==> config.mk <==
export PLATFORM = asap7
export DESIGN_NAME = alu_arbiter
export DESIGN_NICKNAME = d
export VERILOG_FILES = /design/src/rtl/alu_arbiter.sv
export SDC_FILE = /design/constraint.sdc
export NUM_CORES = 1
export LEC_CHECK = 0
export BUFFER_PORTS_ARGS = -buffer_cell BUFx2_ASAP7_75t_R
export CAP_MARGIN = 15
export CORE_MARGIN = 1.2
export CORE_UTILIZATION = 30
export CORNER = TC
export CTS_CLUSTER_SIZE = 10
export DETAILED_ROUTE_END_ITERATION = 16
export GPL_TIMING_DRIVEN = 0
export PLACE_DENSITY_LB_ADDON = 0.05
export SETUP_SLACK_MARGIN = 5.0
export SLEW_MARGIN = 20
export SYNTH_ARGS = -nofsm -noshare
export SYNTH_HDL_FRONTEND = slang
export SYNTH_SLANG_ARGS = --single-unit
==> constraint.sdc <==
# times in ps, capacitances in fF
create_clock -name clk -period 270 [get_ports clk]
set_input_delay 81 -clock clk [delete_from_list [all_inputs] [get_ports clk]]
set_output_delay 81 -clock clk [all_outputs]
set_load 1 [all_outputs]
==> src/rtl/alu_arbiter.sv <==
// Two-requester round-robin front end for a shared fixed-latency ALU.
// Grants are combinational; a {valid,id} shift line routes each result back.
module alu_arbiter #(
  parameter int unsigned ALU_LAT = 1
) (
  input  logic        clk,
  input  logic        rst_n,
  input  logic        req0_valid,
  input  logic        req1_valid,
  output logic        req0_ready,
  output logic        req1_ready,
  input  logic [31:0] req0_a,
  input  logic [31:0] req0_b,
  input  logic [31:0] req1_a,
  input  logic [31:0] req1_b,
  input  logic [4:0]  req0_op,
  input  logic [4:0]  req1_op,
  output logic [31:0] alu_a,
  output logic [31:0] alu_b,
  output logic [4:0]  alu_op,
  input  logic [63:0] alu_out,
  output logic        resp0_valid,
  output logic        resp1_valid,
  output logic [63:0] resp_data,
  output logic        busy,
  output logic [15:0] issue_count
);

  logic               ptr;
  logic               grant_any;
  logic               grant_id;
  logic [ALU_LAT-1:0] stage_valid;
  logic [ALU_LAT-1:0] stage_id;

  // The pointer only matters when both requesters compete.
  always_comb begin
    req0_ready = 1'b0;
    req1_ready = 1'b0;
    if (req0_valid && req1_valid) begin
      req0_ready = ~ptr;
      req1_ready = ptr;
    end else begin
      req0_ready = req0_valid;
      req1_ready = req1_valid;
    end
  end

  assign grant_any = req0_ready | req1_ready;
  assign grant_id  = req1_ready;

  always_comb begin
    alu_a  = '0;
    alu_b  = '0;
    alu_op = '0;
    if (req0_ready) begin
      alu_a  = req0_a;
      alu_b  = req0_b;
      alu_op = req0_op;
    end else if (req1_ready) begin
      alu_a  = req1_a;
      alu_b  = req1_b;
      alu_op = req1_op;
    end
  end

  always_ff @(posedge clk) begin
    if (!rst_n) begin
      ptr         <= 1'b0;
      stage_valid <= '0;
      stage_id    <= '0;
      issue_count <= '0;
    end else begin
      if (grant_any) begin
        ptr         <= ~grant_id;
        issue_count <= issue_count + 16'd1;
      end
      stage_valid[0] <= grant_any;
      stage_id[0]    <= grant_id;
      for (int unsigned i = 1; i < ALU_LAT; i++) begin
        stage_valid[i] <= stage_valid[i-1];
        stage_id[i]    <= stage_id[i-1];
      end
    end
  end

  // Last tracking stage lines up with the ALU result for the same issue.
  assign resp0_valid = stage_valid[ALU_LAT-1] & ~stage_id[ALU_LAT-1];
  assign resp1_valid = stage_valid[ALU_LAT-1] &  stage_id[ALU_LAT-1];
  assign resp_data   = stage_valid[ALU_LAT-1] ? alu_out : '0;
  assign busy        = |stage_valid;

endmodule

; ---- Yosys cells after proc, flatten, opt, wreduce, memory -nomap -nowiden
; Index checks and enable logic that the tools add are counted.
[word_totals]
word_cells = 21
register_bits = 19
out_inout_bits = 154
in_bits = 206
[op_classes]
bitwise_logic = 6
n_reduce_logical = 1
addsub = 1
mux = 9
[ops]
columns = operator, count
row1 = $mux W32, 4
row2 = $mux W64, 1
row3 = $add A16 B1 Y16 const B, 1
row4 = $mux W5, 2
row5 = $not A1 Y1, 3
row6 = $and A1 B1 Y1, 2
row7 = $mux W1, 2
row8 = $logic_and A1 B1 Y1, 1
row9 = $or A1 B1 Y1, 1

; ---- Logic depth before layout (Yosys ltp)
; Gate-level depths: netlist (run 1).
[logic_depth]
ltp_word = 4
mapped_depth = 5
mapped_depth_nobuf = 4

; ---- Worst setup path before layout (run 1)
; OpenSTA, ideal clock, no wires.
[synth_path]
path_kind = input -> output
startpoint = input port req1_valid
endpoint = output port alu_a[22]
arrival_ps = 183.0
required_time_ps = 189.0
n_path_buf = 1
path_stages = 4
setup_slack_ps = 6.0
path_cell_list = INVx1 OA21x2 BUFx2 AO22x1
[synth_via]
elab_cells_between_ends = 5
cone_classes = mux (4) / reduce/logical (1)
[synth_lines]
columns = item, line
row1 = "start, declared", 9  ; input logic req1_valid,
row2 = $logic_and A1 B1 Y1, 39  ; if (req0_valid && req1_valid) begin
row3 = $mux W1, 39
row4 = net req0_ready, 10  ; output logic req0_ready,
row5 = $mux W32, 55  ; if (req0_ready) begin
row6 = "end, declared", 18  ; output logic [31:0] alu_a,
; The timed path passes the listed nets, and every way through them passes these cells.

; ---- Worst setup path after layout (run 1)
[layout_path]
startpoint = input port req1_valid
endpoint = output port alu_a[17]
[layout_via]
elab_chain_cells = 4
elab_cells_between_ends = 5
cone_classes = mux (4) / reduce/logical (1)
[layout_lines]
columns = item, line
row1 = $logic_and A1 B1 Y1, 39
row2 = $mux W1, 39
row3 = $mux W32, 59  ; end else if (req1_ready) begin
row4 = $mux W32 (*), 55
; Mark *: on every way between the ends. The rest lies on a longest branch, timed or not.

==> impl_metrics.toml, run 1 <==
[run_status]
status = "finished with violations"
violations = "setup timing"

[critical_path]
arrival_ps = 239
critPathKind = "in -> out"
critPathLaunchType = "primary input"
required_ps = 189
critical_path.max_fanout = 10
crit_path_end_kind = "primary output"

[power_and_ir_drop]
p_leak_nw = 79.04
p_per_area_mw_per_mm2 = 5557
vdd_drop_max_v = 0.002492

[grt]
grtUsageTotal = 0.1572
overflow = 0
first_global_vias = 4655
grt_pass1_wl_mm = 2.895
grt_max_degree = 12

[sta]
grt_setup_unrepaired = "true"
max_freq_mhz = 3130
fin_tns_setup_ps = -5030
setup_viol = 137
tightestPinTransition_ps = 63.39
report.final.slew_viol_count = 0
worst_slack_ps = -49.53
period_share = 1.183
layout_min_cycle_time_ps = 319.5
timing_hold_violations_final = 0
slew_headroom = 0.8019
clock_skew_ps = 3.854
hold-worst-slack_ps = 56.55

[detailed_routing]
first_pass_iters = 3
drt_iter0_drc = 48
wl_per_cell_um = 2.993
viasPerCell = 6.565
num_vias = 4681
drcViolationCount = 0
drt_wl_total_mm = 2.134
ant_nets = 0

[synth]
synth_warnings = 1
syn_inst = 263
ys_top_cells_by_area = "AO22x1 (31%), AND2x2 (21%), DFFHQNx1 (19%), BUFx2 (5.7%), OAI21x1 (3.9%)"
ys_ff_latch = 19
synth_area_leader_cell = "AO22x1"
syn_avg_cell_area_um2 = 0.1126
yosysSeqAreaShare = 0.1871
netlist_area_um2 = 29.61
yosys.area.top_type_share = 0.3058
synth_fp_nets = 469
synth_cell_types = 19

[place]
dpl.hpwl_mm = 1.558
place.gp.congestion = 0.6197
io_buffers = 358

[clock_network]
cts_sinks = 19
cts_tree = "done"
h-tree-depth = 1
clock_latency_ps = 46
clkTransAtPathRegs_ps = 33
hold_buffers = 0
max-clock-path-buffers = 2
cts_buffers = 3
root_buffer = "BUFx2"

[hold_path]
hp-class = "in -> reg"

[final_layout]
syn_to_final_growth_pct = 141.4
num_antenna_cells = 0
fin_nets = 848
layout-drive-gt1-share = 0.7676

[die]
rows = 36
die_w_um = 12.34
die-area_um2 = 152.2
dieHeight_um = 12.34
num_io_pins = 360
core_area_um2 = 96.05
start_util = 0.3083

[job]
drv_cap = 0
[placed cells by master (no fill, tap or decap), types with 3 or more instances in the layout]
| cell | n |
|---|---|
| AND3x2 | 5 |
| AND2x4 | 65 |
| OR4x1 | 6 |
| AO22x1 | 69 |
| XNOR2x2 | 3 |
| BUFx12f | 14 |
| AND2x2 | 5 |
| OA21x2 | 4 |
| OR2x2 | 6 |
| AND3x1 | 7 |
| INVx1 | 18 |
| BUFx2 | 296 |
| OR3x1 | 13 |
| OAI21x1 | 10 |
| BUFx6f | 73 |
| DFFHQNx1 | 19 |
| BUFx3 | 17 |
[where the power goes]
group	leakage (nW)	internal, mW	switching (mW)
Sequential	4.20	0.0850	0.00210
Combinational	74.3	0.166	0.0902
Clock	0.512	0.0270	0.0264
Total	79.0	0.278	0.119
[worst max-delay path, cell delays in order]
cell    delay, ps
BUFx2          18
INVx1          15
OA21x2         38
BUFx3          31
AO22x1         31
BUFx2          22
[through the flow]
| stage | cell area, um2 | util | power [mW] | setup slack [ps] | instances |
|---|---|---|---|---|---|
| 4_1_cts | 70.96 | 0.7388 | 0.3894 | -52.52 | 713 |
| 3_3_place_gp | 57.81 | 0.6019 | 0.2699 | -54.52 | 693 |
| 2_1_floorplan | 29.61 | - | 0.1620 | 5.968 | 263 |
| 6_report | 71.49 | 0.7442 | 0.3973 | -49.53 | 713 |
| 5_1_grt | 71.49 | 0.7442 | 0.4087 | -55.52 | 713 |
| 3_5_place_dp | 57.81 | 0.6019 | 0.2708 | -58.20 | 693 |
[logic make-up (layout without fill, tap and decap cells)]
logic type / count (synthesis) / after routing / share of synthesized area
DFF: 19 / 19 / 0.1871
buffers and inverters: 44 / 422 / 0.09060
and+or+nand+nor: 112 / 112 / 0.3373
AOI/OAI and AO/OA: 84 / 84 / 0.3629
xor gates and xnor gates: 4 / 4 / 0.02216
[path summary, 6_finish.rpt]
| kind | from | endpoint | cells past startpoint | slack [ps] |
|---|---|---|---|---|
| max | req1_valid | alu_a[17] | 6 | -50 |
| min reg2reg | issue_count[1] | issue_count[1] | 2 | 69 |
| max reg2reg | issue_count[8] | issue_count[15] | 4 | 21 |
| min | req1_valid | busy | 2 | 57 |
[sequential cells by signal, indices dropped and copies added, names as in the netlist]
register / cells
issue_count: 16
busy: 1
ptr: 1
stage_id: 1
[layout make-up]
class / instances / area [um2]
buffer: 25 / 3.499
clock buffer: 4 / 0.4228
fill: 449 / 24.57
inverter: 19 / 0.8456
multi-input combinational: 200 / 25.18
sequential: 19 / 5.540
tap: 72 / 2.100
timing repair buffer: 374 / 33.90
[timing repair]
item	4_1_cts	5_1_grt
hold endpoints to repair	0	0
cloned	8	0
setup buffers	8	1
pin swaps	65	6
resized for setup	277	9
setup endpoints to repair	137	137
[synthesized netlist by cell type]
cell type,number
AND2x2,70
AO22x1,69
BUFx2,23
DFFHQNx1,19
INVx1,19
OR3x1,13
OAI21x1,10
AND3x1,7
OR2x2,6
OR4x1,6
AND3x2,5
OA21x2,4
XNOR2x2,3
BUFx3,2
NAND2x1,2
NOR2x1,2
AOI21x1,1
OR5x1,1
XNOR2x1,1
[per-layer routing]
layer | wire length (um) | up-vias | GRT usage | share of wire
M7 | 0 | - | 0 | 0
M6 | 0 | 0 | 0 | 0
M5 | 268 | 4 | 0.1016 | 0.13
M4 | 394 | 228 | 0.1257 | 0.18
M3 | 905 | 549 | 0.3007 | 0.42
M2 | 565 | 2209 | 0.2523 | 0.26
M1 | - | 1691 | - | -
(Power assumes the default switching activity.)
==> run 2: changes to the inputs <==
--- a/config.mk
+++ b/config.mk
@@ -7,11 +7,11 @@
 export LEC_CHECK = 0
 export BUFFER_PORTS_ARGS = -buffer_cell BUFx2_ASAP7_75t_R
 export CAP_MARGIN = 15
-export CORE_MARGIN = 1.2
-export CORE_UTILIZATION = 30
+export CORE_AREA = 1.2 1.2 11.3 11.5
 export CORNER = TC
 export CTS_CLUSTER_SIZE = 10
 export DETAILED_ROUTE_END_ITERATION = 16
+export DIE_AREA = 0 0 12.5 12.7
 export GPL_TIMING_DRIVEN = 0
 export PLACE_DENSITY_LB_ADDON = 0.05
 export SETUP_SLACK_MARGIN = 5.0
==> run 2 against run 1 <==
Against the previous run: the run still ends with setup timing unresolved; critical path depth is 2 lower; sequential share of layout area about the same; via count up 0.36%; fmax up 1.3%; register-to-register slack gained 2 ps; largest power group unchanged.
==> impl_metrics.toml, run 2 (synthesis gave the netlist of run 1 again) <==
[final_layout]
syn_to_final_growth_pct = 141.2
fin_nets = 845
num_antenna_cells = 0
final_common_cell = "BUFx2"
layout-drive-gt1-share = 0.7743
fill_cells = 516
regMostFlops = "issue_count"
final_cell_mix = "BUFx2 (291), BUFx6f (72), AO22x1 (65), AND2x4 (65), BUFx3 (20)"
largest_reg_flops = 16

[detailed_routing]
drt_iter0_drc = 56
ant_nets = 0
viasPerCell = 6.598
wl_per_cell_um = 2.906
drcViolationCount = 0
drt_wl_total_mm = 2.069
num_vias = 4698
first_pass_iters = 4

[sta]
timing_hold_violations_final = 0
setup_viol = 136
hold-worst-slack_ps = 60.50
slew_headroom = 0.7921
tightestPinTransition_ps = 66.52
report.final.slew_viol_count = 0
period_share = 1.169
clock_skew_ps = 4.593
grt_setup_unrepaired = "true"
layout_min_cycle_time_ps = 315.5
max_freq_mhz = 3169
worst_slack_ps = -45.54

[grt]
grt_max_degree = 11
grt_pass1_wl_mm = 2.856
grt_use_m3 = 0.2822
gr-usage-m2 = 0.2436
grt_use_m4 = 0.1239
grtUsageTotal = 0.1481
overflow = 0
first_global_vias = 4552
grt_busiest_layer = "M3"

[power_and_ir_drop]
p_per_area_mw_per_mm2 = 5369
power_mw = 0.3835
p_sw_mw = 0.1158
intPower_mw = 0.2676
power_frac_comb = 0.668
clkPwrFrac = 0.105
p_sw_frac = 0.3020
seqPwrFrac = 0.227
vdd_drop_max_v = 0.001995
p_leak_nw = 79.10

[place]
dpl.hpwl_mm = 1.606
place.gp.congestion = 0.5899
io_buffers = 358

[clock_network]
root_buffer = "BUFx2"
max-clock-path-buffers = 2
cts_buffers = 3
cts_tree = "done"
clkTransAtPathRegs_ps = 34
cts_sinks = 19
h-tree-depth = 1
clock_latency_ps = 46

[die]
core_area_um2 = 100.3
num_io_pins = 360
start_util = 0.2951
die-area_um2 = 158.8
rows = 37
die_w_um = 12.50
dieHeight_um = 12.70

[critical_path]
required_ps = 189
r2r-start = "issue_count[8]"
startpoint = "ptr"
critPathLaunchType = "flip-flop"
crit_path_end_kind = "primary output"
r2r_slack_ps = 23
r2r.worst_path.cells = 4
rr_endpoint = "issue_count[14]"
critical_path.max_fanout = 10
cp-endpoint = "alu_a[15]"
arrival_ps = 235
critPathKind = "reg -> out"

[run_status]
status = "finished with violations"
violations = "setup timing"

[job]
drv_cap = 0

[hold_path]
hp-class = "in -> reg"
-- run 2: cell types whose count changed in the layout (fill, tap and decap cells not counted), sizes merged --
cell	previous run	this run
BUF	403	400
-- run 2: layer usage --
metal | wire, um | up-vias
M7 | 0 | -
M6 | 0 | 0
M5 | 227 | 2
M4 | 430 | 225
M3 | 869 | 570
M2 | 541 | 2215
M1 | - | 1686
-- run 2: per-stage QoR --
| stage | setup WS [ps] | instance area (um2) | util | setup TNS (ps) | instances |
|---|---|---|---|---|---|
| final | -45.54 | 71.43 | 0.7119 | -4457 | 712 |
| after global routing | -54.78 | 71.43 | 0.7119 | -5759 | 712 |
| after CTS | -42.79 | 71.15 | 0.7091 | -4291 | 712 |
| after global placement | -56.31 | 57.87 | 0.5767 | -3386 | 695 |
| after detailed placement | -58.94 | 57.87 | 0.5767 | -3568 | 695 |
| after floorplan | 5.968 | 29.61 | - | 0 | 263 |
-- run 2: power by group through the flow --
stage          clock network, mW  logic (mW)  registers [mW]
6_report                  0.0402       0.256          0.0872
5_1_grt                   0.0439       0.264          0.0873
4_1_cts                   0.0412       0.250          0.0872
3_5_place_dp                   0       0.181          0.0909
3_3_place_gp                   0       0.179          0.0909
2_1_floorplan                  0      0.0714          0.0906
-- run 2: final cells by class --
class                      count  area, um2  area share
timing repair buffer         371      33.67      0.4713
buffer                        25      3.674     0.05144
multi-input combinational    200      25.24      0.3533
tap                           74      2.158     0.03021
clock buffer                   4     0.2916    0.004082
inverter                      19     0.8602     0.01204
sequential                    19      5.540     0.07757
-- run 2: what timing repair did --
action | in CTS | in global routing
endpoints found under the setup margin | 137 | 137
gates cloned | 7 | 0
hold buffers | 0 | 0
hold endpoints to repair | 0 | 0
setup buffers | 6 | 1
resized for setup | 280 | 16
pin swaps | 65 | 3
-- run 2: how the worst min path moves through the flow --
| stage | startpoint | end | slack [ps] | depth (start not counted) |
|---|---|---|---|---|
| 2_1_floorplan | issue_count[1] | issue_count[1] | 67 | 2 |
| 3_3_place_gp | issue_count[15] | issue_count[15] | 70 | 2 |
| 3_5_place_dp | issue_count[1] | issue_count[1] | 69 | 2 |
| 4_1_cts | rst_n | issue_count[10] | 59 | 2 |
| 5_1_grt | req1_valid | busy | 57 | 2 |
| 6_report | rst_n | issue_count[10] | 60 | 2 |
-- run 2: worst max-delay path: stages (launching register included) --
cell and delay, ps:
DFFHQNx1 64, OA21x2 43, BUFx4f 29, AO22x1 30, BUFx2 22
==> run 3: changes to the inputs <==
--- a/config.mk
+++ b/config.mk
@@ -7,11 +7,11 @@
 export LEC_CHECK = 0
 export BUFFER_PORTS_ARGS = -buffer_cell BUFx2_ASAP7_75t_R
 export CAP_MARGIN = 15
-export CORE_AREA = 1.2 1.2 11.3 11.5
+export CORE_AREA = 1 1 11.4 11.6
 export CORNER = TC
 export CTS_CLUSTER_SIZE = 10
 export DETAILED_ROUTE_END_ITERATION = 16
-export DIE_AREA = 0 0 12.5 12.7
+export DIE_AREA = 0 0 12.4 12.6
 export GPL_TIMING_DRIVEN = 0
 export PLACE_DENSITY_LB_ADDON = 0.05
 export SETUP_SLACK_MARGIN = 5.0
==> run 3 against run 2 <==
Against the previous run: power rose by 0.87%; via count fell by 2.7%; clock power rose by 3%; sequential power barely moved; sequential share of layout area barely moved; the flow still finishes with violations (setup timing); clock-buffer cell count did not move; first-iteration DRC count fell by 50%; combinational power barely moved; flip-flop and latch count did not move; non-clock buffer count fell by 1; wire length fell by 4.1%; utilization fell by 3.8 points.
==> impl_metrics.toml, run 3 (synthesis gave the netlist of run 1 again) <==
[clock_network]
h-tree-depth = 1
cts_sinks = 19
clkTransAtPathRegs_ps = 33
hold_buffers = 0
clock_latency_ps = 47
max-clock-path-buffers = 2
root_buffer = "BUFx2"
cts_tree = "done"
cts_buffers = 3

[final_layout]
fin_util = 0.6735
layout.cells.non_filler = 713
fin_nets = 844
syn_to_final_growth_pct = 141.9
final_cell_mix = "BUFx2 (284), BUFx6f (73), AND2x4 (65)"
final_common_cell = "BUFx2"
layout-drive-gt1-share = 0.7802
regMostFlops = "issue_count"
num_antenna_cells = 0
stdcell_area_um2 = 71.65
largest_reg_flops = 16

[die]
die_w_um = 12.40
num_io_pins = 360
core_area_um2 = 106.4
dieHeight_um = 12.60
start_util = 0.2784
die-area_um2 = 156.2
rows = 38

[sta]
timing_hold_violations_final = 0
tightestPinTransition_ps = 66.04
period_share = 1.198
report.final.slew_viol_count = 0
max_freq_mhz = 3093
slew_headroom = 0.7936
clock_skew_ps = 4.584
hold-worst-slack_ps = 58.35
layout_min_cycle_time_ps = 323.3
worst_slack_ps = -53.34
grt_setup_unrepaired = "true"
setup_viol = 137

[power_and_ir_drop]
clkPwrFrac = 0.107
intPower_mw = 0.2693
power_frac_comb = 0.667
p_sw_frac = 0.3037
vdd_drop_max_v = 0.002236
power_mw = 0.3868
p_sw_mw = 0.1175
p_per_area_mw_per_mm2 = 5399
p_leak_nw = 79.57
seqPwrFrac = 0.226

[place]
placed_cell_area_um2 = 57.93
dpl.hpwl_mm = 1.590
place.gp.congestion = 0.6179
placedCellCount = 697
io_buffers = 358

[hold_path]
hp-start = "req1_valid"
hp-class = "in -> reg"
worstHoldPathCells = 2
holdPathEnd = "busy"

[critical_path]
startpoint = "ptr"
crit_path_end_kind = "primary output"
critPathLaunchType = "flip-flop"
critPathKind = "reg -> out"
rr_endpoint = "issue_count[14]"
critical_path.max_fanout = 10
r2r-start = "issue_count[8]"
r2r.worst_path.cells = 4
r2r_slack_ps = 22
required_ps = 189
arrival_ps = 242

[grt]
grtUsageTotal = 0.1427
grt_pass1_wl_mm = 2.715
overflow = 0
grt_max_degree = 11
first_global_vias = 4423

[detailed_routing]
wl_per_cell_um = 2.783
m2_length_um = 592
first_pass_iters = 4
ant_nets = 0
num_vias = 4573
viasPerCell = 6.414
drcViolationCount = 0
m4WireLength_um = 443
wl_m3_um = 785
drt_iter0_drc = 28
dr.max_layer_used = "M5"
drt_wl_total_mm = 1.984

[run_status]
violations = "setup timing"
status = "finished with violations"

[job]
drv_cap = 0
run 3: changes by cell type in the layout (fill, tap and decap cells not counted):
cell | before | now
BUFx2 | 291 | 284
AO22x1 | 65 | 60
AO22x2 | 4 | 9
BUFx3 | 20 | 24
BUFx4f | 2 | 3
BUFx6f | 72 | 73
INVx1 | 17 | 18
INVx2 | 2 | 1
run 3: worst max-delay path by stage:
stage                end  slack, ps  depth (start not counted)
5_1_grt        alu_b[19]        -59                          4
3_3_place_gp   alu_a[25]        -61                          6
6_report        alu_a[1]        -53                          4
4_1_cts         alu_a[1]        -53                          4
3_5_place_dp   alu_a[25]        -62                          6
2_1_floorplan  alu_a[22]          6                          4
run 3: worst max-delay path: stages, from the launching register on:
cell      delay, ps
DFFHQNx1         69
OA21x2           44
BUFx3            32
AO22x1           29
BUFx2            21
run 3: per-layer routing:
metal  track usage  up-vias
M1               -     1684
M2          0.2619     2202
M3          0.2493      512
M4          0.1365      175
M5         0.06620        0
M6               0        0
M7               0        -
run 3: power groups by stage:
stage	Combinational (mW)	Sequential (mW)	Clock [mW]
global placement	0.182	0.0908	0
CTS	0.249	0.0873	0.0415
finish	0.258	0.0873	0.0415
global route	0.267	0.0874	0.0440
floorplan	0.0714	0.0906	0
detailed placement	0.182	0.0909	0
run 3: timing repair:
| item | CTS | global route |
|---|---|---|
| pin swaps | 66 | 4 |
| setup endpoints to repair | 137 | 137 |
| setup buffers | 4 | 1 |
| gates cloned | 7 | 0 |
| gates resized for setup | 291 | 20 |
| hold endpoints to repair | 0 | 0 |
run 3: final cells by class:
cell class | instances | area [um2]
tap | 76 | 2.216
multi-input combinational | 200 | 25.31
sequential | 19 | 5.540
buffer | 25 | 3.762
clock buffer | 4 | 0.2916
inverter | 19 | 0.8456
timing repair buffer | 370 | 33.68
fill | 543 | 34.73
run 3: through the flow:
step / setup TNS [ps] / setup WS [ps]
floorplan: 0 / 5.968
global placement: -3603 / -61.42
detailed placement: -3651 / -62.22
CTS: -5195 / -52.64
global route: -5939 / -59.16
finish: -5044 / -53.34
